File: config.mk
export PLATFORM = ihp-sg13g2
export DESIGN_NAME = mmio_port_responder
export DESIGN_NICKNAME = d
export VERILOG_FILES = /design/src/rtl/mmio_pkg.sv /design/src/rtl/mmio_tx_fifo.sv /design/src/rtl/mmio_port_responder.sv
export SDC_FILE = /design/constraint.sdc
export NUM_CORES = 1
export LEC_CHECK = 0
export BUFFER_PORTS_ARGS = -buffer_cell sg13g2_buf_2
export CELL_PAD_IN_SITES_DETAIL_PLACEMENT = 1
export CELL_PAD_IN_SITES_GLOBAL_PLACEMENT = 2
export CORE_MARGIN = 17
export CORE_UTILIZATION = 35
export DETAILED_ROUTE_END_ITERATION = 10
export HOLD_SLACK_MARGIN = 0.03
export MAX_ROUTING_LAYER = Metal4
export PLACE_DENSITY = 0.81
export SYNTH_ARGS = -nofsm -noshare
export SYNTH_HDL_FRONTEND = slang
export SYNTH_SLANG_ARGS = --single-unit
File: constraint.sdc
create_clock -name clk -period 3.5 [get_ports clk]
set_input_delay 0.7 -clock clk [delete_from_list [all_inputs] [get_ports clk]]
set_output_delay 0.7 -clock clk [all_outputs]
set_load 0.02 [all_outputs]
File: src/rtl/mmio_pkg.sv
// Shared constants for the MMIO port responder: register offsets, STATUS bit
// positions and the default window base.
package mmio_pkg;

  localparam logic [31:0] DEFAULT_BASE_ADDR = 32'hFFFF_0000;

  // Word offsets (Address[4:2]) inside the 32-byte window
  localparam logic [2:0] OFF_PORT_OUT  = 3'd0;
  localparam logic [2:0] OFF_PORT_IN   = 3'd1;
  localparam logic [2:0] OFF_STATUS    = 3'd2;
  localparam logic [2:0] OFF_TX_FIFO   = 3'd3;
  localparam logic [2:0] OFF_TIMER     = 3'd4;
  localparam logic [2:0] OFF_TIMER_CMP = 3'd5;

  // STATUS bit positions
  localparam int ST_IN_CHANGED = 0;
  localparam int ST_FIFO_FULL  = 1;
  localparam int ST_FIFO_EMPTY = 2;
  localparam int ST_TIMER_HIT  = 3;
  localparam int ST_FIFO_OVF   = 4;
  localparam int ST_COUNT_LSB  = 5;

  localparam logic [31:0] TIMER_CMP_RESET = 32'hFFFF_FFFF;

  // STATUS only has three bits for the FIFO fill level; clamp deeper FIFOs
  function automatic logic [2:0] sat_count3(input logic [31:0] c);
    return (c > 32'd7) ? 3'd7 : c[2:0];
  endfunction

endpackage

File: src/rtl/mmio_tx_fifo.sv
// Byte TX FIFO with registered-array head. A push while full is dropped unless
// a pop happens in the same cycle; the drop is reported as a one-cycle pulse.
module mmio_tx_fifo #(
  parameter int DEPTH = 4,
  parameter int WIDTH = 8
) (
  input  logic                   clk,
  input  logic                   rst,
  input  logic                   push,
  input  logic [WIDTH-1:0]       push_data,
  input  logic                   pop,
  output logic [WIDTH-1:0]       head,
  output logic                   full,
  output logic                   empty,
  output logic [$clog2(DEPTH):0] count,
  output logic                   overflow
);

  localparam int AW = $clog2(DEPTH);
  localparam int CW = AW + 1;

  logic [WIDTH-1:0] mem_q [DEPTH];
  logic [AW-1:0]    wr_ptr_q, wr_ptr_d;
  logic [AW-1:0]    rd_ptr_q, rd_ptr_d;
  logic [CW-1:0]    count_q, count_d;
  logic             push_ok, pop_ok;

  assign full     = (count_q == CW'(DEPTH));
  assign empty    = (count_q == '0);
  assign count    = count_q;
  assign head     = mem_q[rd_ptr_q];
  assign overflow = push & full & ~pop;

  // Accept/advance decisions; pointers wrap naturally at the power-of-2 depth
  always_comb begin
    pop_ok   = pop & ~empty;
    push_ok  = push & (~full | pop_ok);
    wr_ptr_d = push_ok ? wr_ptr_q + AW'(1) : wr_ptr_q;
    rd_ptr_d = pop_ok  ? rd_ptr_q + AW'(1) : rd_ptr_q;
    count_d  = count_q + CW'(push_ok) - CW'(pop_ok);
  end

  // Storage and pointer state; storage cleared so head reads 0 out of reset
  always_ff @(posedge clk or posedge rst) begin
    if (rst) begin
      for (int i = 0; i < DEPTH; i++) mem_q[i] <= '0;
      wr_ptr_q <= '0;
      rd_ptr_q <= '0;
      count_q  <= '0;
    end else begin
      if (push_ok) mem_q[wr_ptr_q] <= push_data;
      wr_ptr_q <= wr_ptr_d;
      rd_ptr_q <= rd_ptr_d;
      count_q  <= count_d;
    end
  end

endmodule

File: src/rtl/mmio_port_responder.sv
// MMIO target on the MEM-stage data bus: output port, synchronized input port
// with change detect, free-running timer with compare, and a byte TX FIFO.
module mmio_port_responder
  import mmio_pkg::*;
#(
  parameter logic [31:0] BASE_ADDR     = DEFAULT_BASE_ADDR,
  parameter int          FIFO_DEPTH    = 4,
  parameter int          PORT_IN_WIDTH = 8
) (
  input  logic                     clk,
  input  logic                     reset,
  input  logic [31:0]              Address,
  input  logic [31:0]              WriteData,
  input  logic                     MemWrite,
  input  logic                     MemRead,
  output logic [31:0]              ReadData,
  output logic                     sel,
  input  logic [PORT_IN_WIDTH-1:0] PortIn,
  output logic [31:0]              PortOut,
  output logic [7:0]               tx_data,
  output logic                     tx_valid,
  input  logic                     tx_ready,
  output logic                     irq
);

  localparam int CW = $clog2(FIFO_DEPTH) + 1;

  logic [2:0]               offset;
  logic                     wr_en, rd_en;
  logic [31:0]              port_out_q, port_out_d;
  logic [31:0]              timer_q, timer_d;
  logic [31:0]              timer_cmp_q, timer_cmp_d;
  logic [PORT_IN_WIDTH-1:0] sync1_q, sync1_d, sync2_q, sync2_d, prev_q, prev_d;
  logic                     in_changed_q, in_changed_d;
  logic                     timer_hit_q, timer_hit_d;
  logic                     fifo_ovf_q, fifo_ovf_d;
  logic                     status_clr;
  logic [7:0]               status;
  logic                     fifo_push, fifo_pop, fifo_full, fifo_empty, fifo_ovf_pulse;
  logic [CW-1:0]            fifo_count;
  logic                     unused_addr_lsbs;

  assign unused_addr_lsbs = ^Address[1:0];

  assign sel    = (Address[31:5] == BASE_ADDR[31:5]);
  assign offset = Address[4:2];
  assign wr_en  = MemWrite & sel;
  assign rd_en  = MemRead & sel;

  assign fifo_push = wr_en & (offset == OFF_TX_FIFO);
  assign fifo_pop  = tx_valid & tx_ready;

  mmio_tx_fifo #(
    .DEPTH (FIFO_DEPTH),
    .WIDTH (8)
  ) u_tx_fifo (
    .clk       (clk),
    .rst       (reset),
    .push      (fifo_push),
    .push_data (WriteData[7:0]),
    .pop       (fifo_pop),
    .head      (tx_data),
    .full      (fifo_full),
    .empty     (fifo_empty),
    .count     (fifo_count),
    .overflow  (fifo_ovf_pulse)
  );

  assign tx_valid = ~fifo_empty;
  assign PortOut  = port_out_q;
  assign irq      = in_changed_q | timer_hit_q;

  // STATUS image assembled from live FIFO flags and sticky bits
  always_comb begin
    status                = '0;
    status[ST_IN_CHANGED] = in_changed_q;
    status[ST_FIFO_FULL]  = fifo_full;
    status[ST_FIFO_EMPTY] = fifo_empty;
    status[ST_TIMER_HIT]  = timer_hit_q;
    status[ST_FIFO_OVF]   = fifo_ovf_q;
    status[7:ST_COUNT_LSB] = sat_count3(32'(fifo_count));
  end

  // Read mux: pure function of current state and Address (pre-write view)
  always_comb begin
    ReadData = '0;
    if (sel) begin
      case (offset)
        OFF_PORT_OUT:  ReadData = port_out_q;
        OFF_PORT_IN:   ReadData = 32'(sync2_q);
        OFF_STATUS:    ReadData = {24'd0, status};
        OFF_TIMER:     ReadData = timer_q;
        OFF_TIMER_CMP: ReadData = timer_cmp_q;
        default:       ReadData = '0;
      endcase
    end
  end

  // Next-state: register writes, timer, synchronizer and sticky set/clear
  always_comb begin
    status_clr  = rd_en & (offset == OFF_STATUS);
    port_out_d  = (wr_en && offset == OFF_PORT_OUT)  ? WriteData : port_out_q;
    timer_cmp_d = (wr_en && offset == OFF_TIMER_CMP) ? WriteData : timer_cmp_q;
    // a load beats the increment
    timer_d     = (wr_en && offset == OFF_TIMER)     ? WriteData : timer_q + 32'd1;
    sync1_d     = PortIn;
    sync2_d     = sync1_q;
    prev_d      = sync2_q;
    // set wins over a same-cycle read clear
    in_changed_d = (sync2_q != prev_q)       | (in_changed_q & ~status_clr);
    timer_hit_d  = (timer_q == timer_cmp_q)  | (timer_hit_q  & ~status_clr);
    fifo_ovf_d   = fifo_ovf_pulse            | (fifo_ovf_q   & ~status_clr);
  end

  // State registers
  always_ff @(posedge clk or posedge reset) begin
    if (reset) begin
      port_out_q   <= '0;
      timer_q      <= '0;
      timer_cmp_q  <= TIMER_CMP_RESET;
      sync1_q      <= '0;
      sync2_q      <= '0;
      prev_q       <= '0;
      in_changed_q <= 1'b0;
      timer_hit_q  <= 1'b0;
      fifo_ovf_q   <= 1'b0;
    end else begin
      port_out_q   <= port_out_d;
      timer_q      <= timer_d;
      timer_cmp_q  <= timer_cmp_d;
      sync1_q      <= sync1_d;
      sync2_q      <= sync2_d;
      prev_q       <= prev_d;
      in_changed_q <= in_changed_d;
      timer_hit_q  <= timer_hit_d;
      fifo_ovf_q   <= fifo_ovf_d;
    end
  end

endmodule

# Word level (Yosys, flattened, before mapping)
# Index checks and enable logic that the tools add are counted.
totals:
  reg_bits: 162
  elab_cells: 71
classes:
  add_sub_neg: 5
  magnitude_cmp: 3
  eq_ne: 9
  muxes: 9
  bitwise: 23
  n_reduce_logical: 6
ops:
  columns: ["op", "n"]
  rows:
  - ["case mux 32 bit (5 select lines)", 1]
  - ["2-to-1 mux 32 bit", 2]
  - ["adder 32 x 1 -> 32 bit, second input constant", 1]
  - ["bitwise mux 32 bit", 1]
  - ["== test 32 bit", 1]
  - ["== test 27 bit, second input constant", 1]
  - ["2-to-1 mux 8 bit", 3]
  - ["binary-select mux 8 bit (select 2 bit)", 1]
  - ["demux 8 bit (select 2 bit)", 1]
  - ["bitwise AND 1 bit", 12]
  - ["== test 3 bit, second input constant", 3]
  - ["!= test 8 bit", 1]
  - ["== test 3 x 2 -> 1 bit, second input constant", 2]
  - ["greater-or-equal comparator 3 bit, second input constant", 2]
  - ["zero test 3 bit", 2]
  - ["NOT 2 -> 3 bit", 2]
  - ["bitwise OR 1 bit", 5]
  - ["adder 2 x 1 -> 2 bit, second input constant", 2]
  - ["logical AND 1 bit", 4]
  - ["NOT 1 bit", 4]
  - ["adder 3 x 1 -> 3 bit", 1]
  - ["== test 3 x 1 -> 1 bit, second input constant", 1]
  - ["< comparator 3 x 1 -> 1 bit, second input constant", 1]
  - ["subtractor 3 x 1 -> 3 bit", 1]

# Logic depth before layout (Yosys ltp)
# Gate-level depths: netlist of run 1.
logic_depth:
  depth_word: 8
  depth_mapped: 9
  ltp_nobuf: 7

# Hierarchy
# Synthesis of run 1 repeated with hierarchy kept, for this count alone.
hier_totals:
  hier_cells: 742
  area_unflattened_um2: 15458.3
modules_own_cells:
  columns: ["mod", "n_inst", "cells_per_inst", "area_per_inst_um2"]
  rows:
  - ["mmio_port_responder", 1, 615, 12074.5]
  - ["mmio_tx_fifo", 1, 127, 3383.9]

# Worst setup path after synthesis of run 1
# OpenSTA, ideal clock, no wires.
synth_path:
  path_type: "in2out"
  startpoint: "input port Address[10]"
  endpoint: "output port ReadData[11]"
  t_arrival_ns: 1.785
  required_ns: 2.800
  setup_slack_ns: 1.015
  path_stages: 8
  cell_sequence: "or4_1 -> nor4_1 -> nand4_1 -> inv_2 -> nand2b_1 -> buf_1 -> buf_1 -> nor2b_1"
synth_between:
  elab_chain_len: 2
synth_lines:
  columns: ["item", "line_no", "rtl"]
  rows:
  - ["from (decl)", "mmio_port_responder.sv:12", "input logic [31:0] Address,"]
  - ["== test 27 bit", "mmio_port_responder.sv:45", "assign sel = (Address[31:5] == BASE_ADDR[31:5]);"]
  - ["net sel", "mmio_port_responder.sv:17", "output logic sel,"]
  - ["2-to-1 mux 32 bit", "mmio_port_responder.sv:87", "if (sel) begin"]
  - ["to (decl)", "mmio_port_responder.sv:16", "output logic [31:0] ReadData,"]
# The timed path passes the listed nets, and every way through them passes these cells.

# Final worst setup path of run 1
layout_path:
  startpoint: "input port Address[10]"
  endpoint: "output port ReadData[11]"
layout_between:
  elab_chain_len: 2
layout_lines:
  columns: ["item", "line_no"]
  rows:
  - ["== test 27 bit", "mmio_port_responder.sv:45"]
  - ["2-to-1 mux 32 bit", "mmio_port_responder.sv:87"]
# Every way passes these cells.

==> results of run 1 <==
area by class of cell:
| class | count | share of cell area |
|---|---|---|
| multi-input combinational | 536 | 0.361 |
| timing repair buffer | 226 | 0.107 |
| clock inverter | 2 | 0.000607 |
| clock buffer | 49 | 0.0839 |
| sequential | 162 | 0.442 |
| inverter | 17 | 0.00536 |
logic make-up (layout without fill, tap and decap cells):
| kind of cell | after synthesis | after routing | synth area share |
|---|---|---|---|
| AOI/OAI and AO/OA | 118 | 118 | 0.0718 |
| xor gates and xnor gates | 75 | 75 | 0.0713 |
| buffers and inverters | 91 | 294 | 0.0561 |
| DFF | 162 | 162 | 0.520 |
| muxes | 107 | 107 | 0.142 |
| and+or+nand+nor | 236 | 236 | 0.140 |
synthesized netlist by cell type, drive strengths merged:
cell / n
nor2: 7
nand3b: 1
a21oi: 9
and4: 4
xnor2: 45
or4: 1
o21ai: 97
nand4: 19
dfrbpq: 162
or2: 7
buf: 74
xor2: 30
mux4: 11
and3: 2
nand2b: 36
inv: 17
a21o: 2
nor2b: 29
and2: 6
a22oi: 10
nor3: 8
nand3: 15
nand2: 84
nor4: 17
mux2: 96
layer usage:
metal   part of all wire  wire (um)
Metal2              0.54      18400
Metal4             0.014        479
Metal5                 0          0
Metal3              0.45      15200
critical path: cells and delay by family:
kind                   cells  cell delay (ps)
and+or+nand+nor            5              950
buffers and inverters      4              500
through the flow:
| step | total power [W] | setup slack, ps | hold WS, ps |
|---|---|---|---|
| after CTS | 0.00479 | 564 | 191 |
| after global routing | 0.00489 | 446 | 192 |
| after detailed placement | 0.00281 | 580 | 186 |
| after floorplan | 0.00273 | 1020 | 184 |
| final | 0.00477 | 637 | 191 |
| after global placement | 0.00280 | 599 | 185 |
report_power, final:
| part | total (W) | internal, W | switching [W] |
|---|---|---|---|
| sequential | 0.00250 | 0.00249 | 0.0000104 |
| clock | 0.00199 | 0.00136 | 0.000628 |
| combinational | 0.000285 | 0.000167 | 0.000118 |
| total | 0.00477 | 0.00402 | 0.000757 |
worst paths after layout:
path / cells past startpoint / startpoint / endpoint / slack, ps
worst min register to register: 0 / sync1_q[7] / prev_d[7] / 190
min in group asynchronous: 3 / reset / PortOut[18] / 730
worst min-delay path: 0 / sync1_q[7] / prev_d[7] / 190
worst max register to register: 6 / timer_q[1] / timer_q[29] / 1690
worst max-delay path: 9 / Address[10] / ReadData[11] / 640
max in group asynchronous: 5 / reset / timer_q[4] / 2130
flip-flops by register name, indices dropped and copies added, names as in the netlist, 2 cells and up:
name                cells
prev_d                  8
u_tx_fifo.wr_ptr_q      2
u_tx_fifo.count         3
u_tx_fifo.mem_q        32
PortOut                32
timer_cmp_q            32
prev_q                  8
u_tx_fifo.rd_ptr_q      2
timer_q                32
sync1_q                 8
==> metrics.cfg, run 1 <==
[timing]
max_slew_margin = 0.695
final.setup.tns_ps = 0
finalSetupViolations = 0
timing.clock.skew_ps = 7.30
timing.final.hold_violations = 0
rsz0062_at_grt = no
fmax_mhz = 349
max_slew.worst_pin.slew_ps = 764
final-max-slew-violation-count = 0
post-route-period-util = 0.818
finalCriticalPeriod_ps = 2860
pins_over_their_fanout_limit = 1

[worst_setup_path]
path_cells = buf_2 -> or4_1 -> nor4_1 -> nand4_1 -> inv_2 -> nand2b_1 -> buf_1 -> nor2b_1 -> buf_2
critical_path_class = input port to primary output
critical_path.startpoint_type = input port
required_ps = 2800
worst_path_largest_cell_delay_ps = 290
data_arrival_critical_path_ps = 2160
critical_path.slowest_cell = nand2b_1
endpoint_kind = primary output
worst_path_most_repeated_cell = buf_2
timing.critical_path.fanout_max = 8

[floorplanning]
initial_core_util = 0.359
height_of_the_die_um = 243
core_area_sq_um = 42500
tap_cells = 0
floorplan.rows = 54
die_area_sq_um = 59000
io_pins = 152
die_w_um = 243

[cts]
clk_latency_ps = 380
cts.htree.levels = 5
clockRootBuffer = buf_8
post_cts_hold_buffer_count = 0
clk_transition_reported_paths_ps = 20
clock_sink_count = 162
cts_repair_resize_count = 0
tritoncts.num_buffers = 49
buffer_count_from_post_cts_setup_fixing = 0
clk_path_buf_depth = 3
cts_tree = built

[synth]
synth_cells = 789
seq_area_frac_synth = 0.520
synthesis.nets = 866
synth_area_leaders = dfrbpq_1 52%, mux2_1 11%, o21ai_1 5.8%, xnor2_1 4.3%, nand2_1 4.0%
postSynthRegisterBits = 162
synth.top_cell.area_share = 0.520
syn_area_per_cell_sq_um = 19.4
syn-cell-area_sq_um = 15300
yosys_warnings = 1
ys_types = 32
post-synth-top-area-cell = dfrbpq_1

[global_route]
first_global_vias = 6905
grt_first_pass_wirelength_um = 51300
antenna_found_initial = 0
gr-usage-metal3 = 0.125
groute.usage.overall = 0.107
global_route.peak_usage_layer = Metal2
grt_use_metal4 = 0.000148
grt_start_max_net_pins = 17
grt_use_metal2 = 0.191
final_global_route_overflow_total = 0

[cells_and_area]
multiInputGateArea_sq_um = 6480
post_layout_nets = 1069
antenna_diode_instance_count = 0
drive_above_1_share = 0.210
areaGrowthSynthToFinish_pct = 17.5
post-route-cell-area_sq_um = 17900
final_cells = 992
sequential_area_sq_um = 7940
fin_util = 0.422
layout.cells.most_common = dfrbpq_1
most_frequent_cells_in_the_layout = 162 x dfrbpq_1, 150 x buf_2, 97 x o21ai_1
num-fill-cells = 2807

[placed_design]
cell_count_after_placement = 941
place_area_sq_um = 16400
port_buffers = 149
place.gp.congestion = 0.602
dp_hpwl_um = 26900

[detailed_routing]
vias = 6176
finalWirelength_um = 34100
first_pass_iters = 4
route.detailed.wl_per_inst_um = 34.3
drc_errors = 0
viasPerCell = 6.23
initialDrtViolationCount = 288
postRouteAntennaNets = 0

[power]
cellLeakagePower_nw = 1570
power_per_cell_area_nw_per_um2 = 266
vdd.ir_drop.worst_v = 0.00376

[worst_hold_path]
worstHoldPathType = register to register

[run]
cap_violations = 0

[run_status]
result_of_the_run = finished, violations left
violations = max-fanout violations

Power figures use the tool's default switching activity.
==> inputs of run 2 (changes only) <==
- PLACE_DENSITY: 0.81 -> 0.78
- clock period: 3.5 -> 2.96 ns (I/O delays scaled with it)
==> run 2 against run 1 <==
Effect of this change:
- the flow still finishes with violations (max-fanout violations)
- die area did not move
- cell count grew 0.30%
- register-to-register slack worse by 510 ps
- sequential share of layout area is 0.12 points lower
- largest power group unchanged
- worst setup slack worse by 210 ps
- count of clock-buffer cells in the layout unchanged
- combinational power increased by 18%
- sequential cell count unchanged
- total power grew 18%
- critical path depth up 1
- critical path type unchanged
- clock skew grew 1.8 ps
==> metrics.cfg, run 2 (synthesized netlist as in run 1, its figures left out) <==
[run_status]
result_of_the_run = finished, violations left  ; unchanged
violations = max-fanout violations  ; unchanged

[timing]
fmax_mhz = 394
layout_setup_ws_ps = 422  ; was 637 ps
final-max-slew-violation-count = 0  ; unchanged
pins_over_their_fanout_limit = 1  ; unchanged
finalSetupViolations = 0  ; unchanged
final.setup.tns_ps = 0  ; unchanged
timing.final.hold_violations = 0  ; unchanged
rsz0062_at_grt = no  ; unchanged
post-route-period-util = 0.857
max_slew_margin = 0.824  ; was 0.695
max_slew.worst_pin.slew_ps = 441  ; was 764 ps
finalCriticalPeriod_ps = 2540
timing.clock.skew_ps = 9.08  ; was 7.30 ps

[worst_setup_path]
path_cells = buf_2 -> or4_1 -> nor4_1 -> nand4_1 -> inv_2 -> nand2b_1 -> buf_2 -> buf_1 -> nor2b_1 -> buf_2  ; was buf_2 -> or4_1 -> nor4_1 -> nand4_1 -> inv_2 -> nand2b_1 -> buf_1 -> nor2b_1 -> buf_2
worst_path_largest_cell_delay_ps = 220  ; was 290 ps
endpoint_kind = primary output  ; unchanged
required_ps = 2370  ; was 2800 ps
critical_path_class = input port to primary output  ; unchanged
critical_path.slowest_cell = or4_1  ; was nand2b_1
data_arrival_critical_path_ps = 1950  ; was 2160 ps
worst_path_most_repeated_cell = buf_2  ; unchanged
timing.critical_path.fanout_max = 8  ; unchanged
critical_path.startpoint_type = input port  ; unchanged

[placed_design]
placement.setup.worst_slack_ps = 366  ; was 580 ps
port_buffers = 149  ; unchanged
dp_hpwl_um = 26800  ; was 26900 um
place.gp.congestion = 0.605  ; was 0.602
cell_count_after_placement = 944  ; was 941
place_area_sq_um = 16500  ; was 16400 sq um

[cts]
buffer_count_from_post_cts_setup_fixing = 0  ; unchanged
post_cts_hold_buffer_count = 0  ; unchanged
clk_path_buf_depth = 3  ; unchanged
cts_repair_resize_count = 0  ; unchanged
clockRootBuffer = buf_8  ; unchanged
clk_latency_ps = 370  ; was 380 ps
cts_tree = built  ; unchanged
tritoncts.num_buffers = 49  ; unchanged
clk_transition_reported_paths_ps = 30  ; was 20 ps
clock_sink_count = 162  ; unchanged
cts.htree.levels = 5  ; unchanged

[global_route]
final_global_route_overflow_total = 0  ; unchanged
grt_start_max_net_pins = 17  ; unchanged
groute.usage.overall = 0.106  ; was 0.107
antenna_found_initial = 0  ; unchanged
grt_first_pass_wirelength_um = 51200  ; was 51300 um
first_global_vias = 6982  ; was 6905

[detailed_routing]
first_pass_iters = 4  ; unchanged
metal4WireLength_um = 254  ; was 479 um
wirelength_metal2_um = 18700  ; was 18400 um
initialDrtViolationCount = 295  ; was 288
drc_errors = 0  ; unchanged
finalWirelength_um = 34400  ; was 34100 um
postRouteAntennaNets = 0  ; unchanged
viasPerCell = 6.33  ; was 6.23
route.detailed.wl_per_inst_um = 34.5  ; was 34.3 um
metal3_routed_length_um = 15400  ; was 15200 um
vias = 6295  ; was 6176

[cells_and_area]
most_frequent_cells_in_the_layout = 162 x dfrbpq_1, 154 x buf_2, 97 x o21ai_1  ; was 162 x dfrbpq_1, 150 x buf_2, 97 x o21ai_1
post-route-cell-area_sq_um = 18000  ; was 17900 sq um
layout.cells.most_common = dfrbpq_1  ; unchanged
post_layout_nets = 1072  ; was 1069
antenna_diode_instance_count = 0  ; unchanged
fin_util = 0.423  ; was 0.422
final_cells = 995  ; was 992
drive_above_1_share = 0.216  ; was 0.210
areaGrowthSynthToFinish_pct = 17.8  ; was 17.5%

[floorplanning]
floorplan.rows = 54  ; unchanged
io_pins = 152  ; unchanged
core_area_sq_um = 42500  ; unchanged
die_area_sq_um = 59000  ; unchanged
tap_cells = 0  ; unchanged
die_w_um = 243  ; unchanged
height_of_the_die_um = 243  ; unchanged
initial_core_util = 0.359  ; unchanged

[worst_hold_path]
worstHoldPathType = register to register  ; unchanged

[power]
vdd.ir_drop.worst_v = 0.00521  ; was 0.00376 V
cellLeakagePower_nw = 1570  ; about the same
power_per_cell_area_nw_per_um2 = 314  ; was 266 nW/um^2

[run]
cap_violations = 0  ; unchanged

## run 2: power by group
part	internal, W	switching, W	total, W
sequential	0.00295	0.0000122	0.00296
clock	0.00160	0.000741	0.00235
combinational	0.000197	0.000138	0.000336
## run 2: final timing paths
check | startpoint | to | slack [ps] | cells after the start
setup / recovery | Address[10] | ReadData[12] | 420 | 10
hold / removal | sync1_q[3] | prev_d[3] | 190 | 0
setup reg to reg | timer_q[0] | timer_q[29] | 1180 | 6
hold reg to reg | sync1_q[3] | prev_d[3] | 190 | 0
max in group asynchronous | reset | prev_d[0] | 1600 | 6
min in group asynchronous | reset | timer_q[13] | 500 | 2
## run 2: routing by layer
metal   GRT usage  share of wire
Metal2      0.188           0.55
Metal3      0.124           0.45
Metal4          0         0.0074
Metal5          -              0
## run 2: cell type report
type                    count  area, sq um
repair buffers            229         1960
clock buffers              49         1500
clock inverters             2         10.9
multi-input cells         536         6480
inverters                  17         96.2
fillers                  2816        24500
flip-flops and latches    162         7940
## run 2: through the flow
step	hold slack, ps	power (W)
3_5_place_dp	185	0.00332
6_report	189	0.00564
2_1_floorplan	184	0.00323
3_3_place_gp	185	0.00332
4_1_cts	188	0.00567
5_1_grt	190	0.00578
## run 2: worst max-delay path, delay by kind of cell
kind | cells | cell delay (ps)
buffers and inverters | 5 | 590
AND/OR/NAND/NOR | 5 | 750
==> inputs of run 3 (changes only) <==
- ABC_AREA: not set -> 1
- PLACE_DENSITY: 0.78 -> 0.83
==> run 3 against run 2 <==
Effect of this change:
- the flow still finishes with violations (max-fanout violations)
- combinational power grew 25%
- wire length up 7.5%
- first-iteration DRC count grew 37%
- critical endpoint is now timer_q[29]
- largest cell class unchanged
- highest routed layer unchanged
==> metrics.cfg, run 3 <==
[placed_design]
place.gp.congestion = 0.680  ; was 0.605
cell_count_after_placement = 1127  ; was 944
dp_hpwl_um = 29600  ; was 26800 um
port_buffers = 149  ; unchanged

[synth]
synthesis.nets = 1003  ; was 866
yosys_warnings = 1  ; unchanged
synth_cells = 926  ; was 789
syn-cell-area_sq_um = 14600  ; was 15300 sq um
ys_types = 27  ; was 32
yosys.cell_count.top_type = nand2_1  ; was dfrbpq_1
postSynthRegisterBits = 162  ; unchanged
synth_top_flop_cell = dfrbpq_1  ; unchanged
post-synth-top-area-cell = dfrbpq_1  ; unchanged
seq_area_frac_synth = 0.542  ; was 0.520
syn_area_per_cell_sq_um = 15.8  ; was 19.4 sq um
yosys-top-cells-count = 167 x nand2_1, 162 x dfrbpq_1, 127 x o21ai_1  ; was 162 x dfrbpq_1, 97 x o21ai_1, 96 x mux2_1
synth_area_leaders = dfrbpq_1 54%, nand2_1 8.3%, o21ai_1 7.9%, inv_1 3.8%, a22oi_1 3.6%  ; was dfrbpq_1 52%, mux2_1 11%, o21ai_1 5.8%, xnor2_1 4.3%, nand2_1 4.0%
synth.top_cell.area_share = 0.542  ; was 0.520

[run_status]
violations = max-fanout violations  ; unchanged
result_of_the_run = finished, violations left  ; unchanged

[worst_setup_path]
r2r_start = timer_q[0]  ; unchanged
crit_end = timer_q[29]  ; was ReadData[12]
regToRegEndpoint = timer_q[29]  ; unchanged
critPathLaunch = timer_q[0]  ; was Address[10]
critPathBufInv = 0  ; was 5
worst_path_largest_cell_delay_ps = 280  ; was 220 ps
critical_path_class = register to register  ; was input port to primary output
data_arrival_critical_path_ps = 2850  ; was 1950 ps
endpoint_kind = register  ; was primary output
path_cells = nand2_2 -> nor3_2 -> nand4_1 -> nor3_2 -> nand4_1 -> nor3_2 -> nand4_1 -> nor3_2 -> nand3_1 -> nor3_2 -> nand3_1 -> nor2_2 -> nand3_1 -> nand2_1 -> nand2_1 -> o21ai_1  ; was buf_2 -> or4_1 -> nor4_1 -> nand4_1 -> inv_2 -> nand2b_1 -> buf_2 -> buf_1 -> nor2b_1 -> buf_2
critical_path_depth = 16  ; was 10
required_ps = 3190  ; was 2370 ps
critPathTopFamily = simple AND/OR/NAND/NOR gates  ; unchanged
timing.critical_path.fanout_max = 5  ; was 8
reg2regPathDepth = 16  ; was 6
critical_path.slowest_cell = nand4_1  ; was or4_1
rrSetupSlack_ps = 350  ; was 1180 ps
worst_path_most_repeated_cell = nor3_2  ; was buf_2
critical_path.startpoint_type = register  ; was input port

[power]
sequential_share_of_power = 0.524  ; was 0.525
switchingPower_w = 0.00103  ; was 0.000892 W
cellLeakagePower_nw = 1420  ; was 1570 nW
intPower_w = 0.00474  ; was 0.00475 W
power.share.combinational = 0.073  ; was 0.059
pwr-share-clk = 0.404  ; was 0.416
switching_power_share_of_the_total = 0.179  ; was 0.158
power_per_cell_area_nw_per_um2 = 323  ; was 314 nW/um^2
vdd.ir_drop.worst_v = 0.00391  ; was 0.00521 V

[timing]
max_slew.worst_pin.slew_ps = 436  ; was 441 ps
final-max-slew-violation-count = 0  ; unchanged
timing.final.hold_violations = 0  ; unchanged
pins_over_their_fanout_limit = 1  ; unchanged
rsz0062_at_grt = no  ; unchanged
finalCriticalPeriod_ps = 2610  ; was 2540 ps
post-route-period-util = 0.883  ; was 0.857
final.setup.tns_ps = 0  ; unchanged
max_slew_margin = 0.826  ; was 0.824
finalSetupViolations = 0  ; unchanged
fmax_mhz = 383  ; was 394 MHz
timing.clock.skew_ps = 7.26  ; was 9.08 ps

[global_route]
final_global_route_overflow_total = 0  ; unchanged
first_global_vias = 7915  ; was 6982
groute.usage.overall = 0.120  ; was 0.106
grt_start_max_net_pins = 17  ; unchanged
antenna_found_initial = 0  ; unchanged
grt_first_pass_wirelength_um = 57200  ; was 51200 um

[floorplanning]
floorplan.rows = 53  ; was 54
height_of_the_die_um = 238  ; was 243 um
tap_cells = 0  ; unchanged
die_area_sq_um = 56900  ; was 59000 sq um
die_w_um = 238  ; was 243 um
initial_core_util = 0.358  ; was 0.359
core_area_sq_um = 40900  ; was 42500 sq um
io_pins = 152  ; unchanged

[cts]
tritoncts.num_buffers = 49  ; unchanged
clk_path_buf_depth = 3  ; unchanged
clk_latency_ps = 370  ; about the same
cts_repair_resize_count = 0  ; unchanged
post_cts_hold_buffer_count = 0  ; unchanged
clock_sink_count = 162  ; unchanged
cts_tree = built  ; unchanged
cts.htree.levels = 5  ; unchanged
clockRootBuffer = buf_8  ; unchanged
clk_transition_reported_paths_ps = 30  ; about the same
buffer_count_from_post_cts_setup_fixing = 0  ; unchanged

[detailed_routing]
wirelength_metal2_um = 19000  ; was 18700 um
first_pass_iters = 4  ; unchanged
vias = 7247  ; was 6295
postRouteAntennaNets = 0  ; unchanged
metal4WireLength_um = 708  ; was 254 um
initialDrtViolationCount = 404  ; was 295
finalWirelength_um = 37000  ; was 34400 um
viasPerCell = 6.15  ; was 6.33
drc_errors = 0  ; unchanged
route.detailed.wl_per_inst_um = 31.4  ; was 34.5 um
metal3_routed_length_um = 17300  ; was 15400 um

[cells_and_area]
sequential_area_sq_um = 7940  ; unchanged
post_layout_nets = 1255  ; was 1072
final_cells = 1178  ; was 995
num-fill-cells = 2856  ; was 2816
most_frequent_cells_in_the_layout = 167 x nand2_1, 162 x dfrbpq_1, 155 x buf_2  ; was 162 x dfrbpq_1, 154 x buf_2, 97 x o21ai_1
antenna_diode_instance_count = 0  ; unchanged
areaGrowthSynthToFinish_pct = 22.2  ; was 17.8%
multiInputGateArea_sq_um = 5800  ; was 6480 sq um
drive_above_1_share = 0.185  ; was 0.216
layout.cells.most_common = nand2_1  ; was dfrbpq_1

[worst_hold_path]
worstHoldPathType = register to register  ; unchanged

[run]
cap_violations = 0  ; unchanged

-- run 3: logic make-up (layout without fill, tap and decap cells) --
family,count (synthesis),in the layout,synth area share
simple gates,340,340,0.197
flops,162,162,0.542
xor+xnor,39,39,0.0387
buf+inv,146,398,0.0614
mux,7,7,0.00868
compound gates,232,232,0.152
-- run 3: stage by stage --
| step | setup slack, ps | total power, W | utilization | cell area, sq um | hold slack (ps) |
|---|---|---|---|---|---|
| final | 347 | 0.00578 | 0.438 | 17900 | 191 |
| after global placement | 463 | 0.00346 | 0.401 | 16400 | 184 |
| after floorplan | 756 | 0.00328 | - | 14600 | 184 |
| after detailed placement | 407 | 0.00347 | 0.401 | 16400 | 185 |
| after CTS | 358 | 0.00580 | 0.438 | 17900 | 191 |
| after global routing | 96.0 | 0.00595 | 0.438 | 17900 | 194 |
-- run 3: power by group through the flow --
stage          clock, W  combinational [W]  sequential, W
6_report        0.00233           0.000419        0.00302
4_1_cts         0.00235           0.000427        0.00302
2_1_floorplan         0           0.000237        0.00304
3_5_place_dp          0           0.000424        0.00305
3_3_place_gp          0           0.000417        0.00305
5_1_grt         0.00246           0.000469        0.00303
-- run 3: layer usage --
layer | GRT usage | vias up | part of all wire
Metal5 | - | - | 0
Metal4 | 0.000997 | 0 | 0.019
Metal3 | 0.143 | 82 | 0.47
Metal2 | 0.210 | 3393 | 0.51
Metal1 | - | 3772 | -
-- run 3: final cells by class --
type / instances / share of cell area
clock buffers: 49 / 0.0841
clock inverters: 2 / 0.000609
inverters: 102 / 0.0311
multi-input cells: 618 / 0.324
flip-flops and latches: 162 / 0.444
repair buffers: 245 / 0.116
-- run 3: how the worst min path moves through the flow --
stage	start	endpoint	slack (ps)	cells after the start
after detailed placement	sync1_q[5]	prev_d[5]	180	0
after CTS	sync1_q[3]	prev_d[3]	190	0
after global placement	sync1_q[4]	prev_d[4]	180	0
after global routing	sync1_q[6]	prev_d[6]	190	0
final	sync1_q[6]	prev_d[6]	190	0
after floorplan	sync1_q[0]	prev_d[0]	180	0
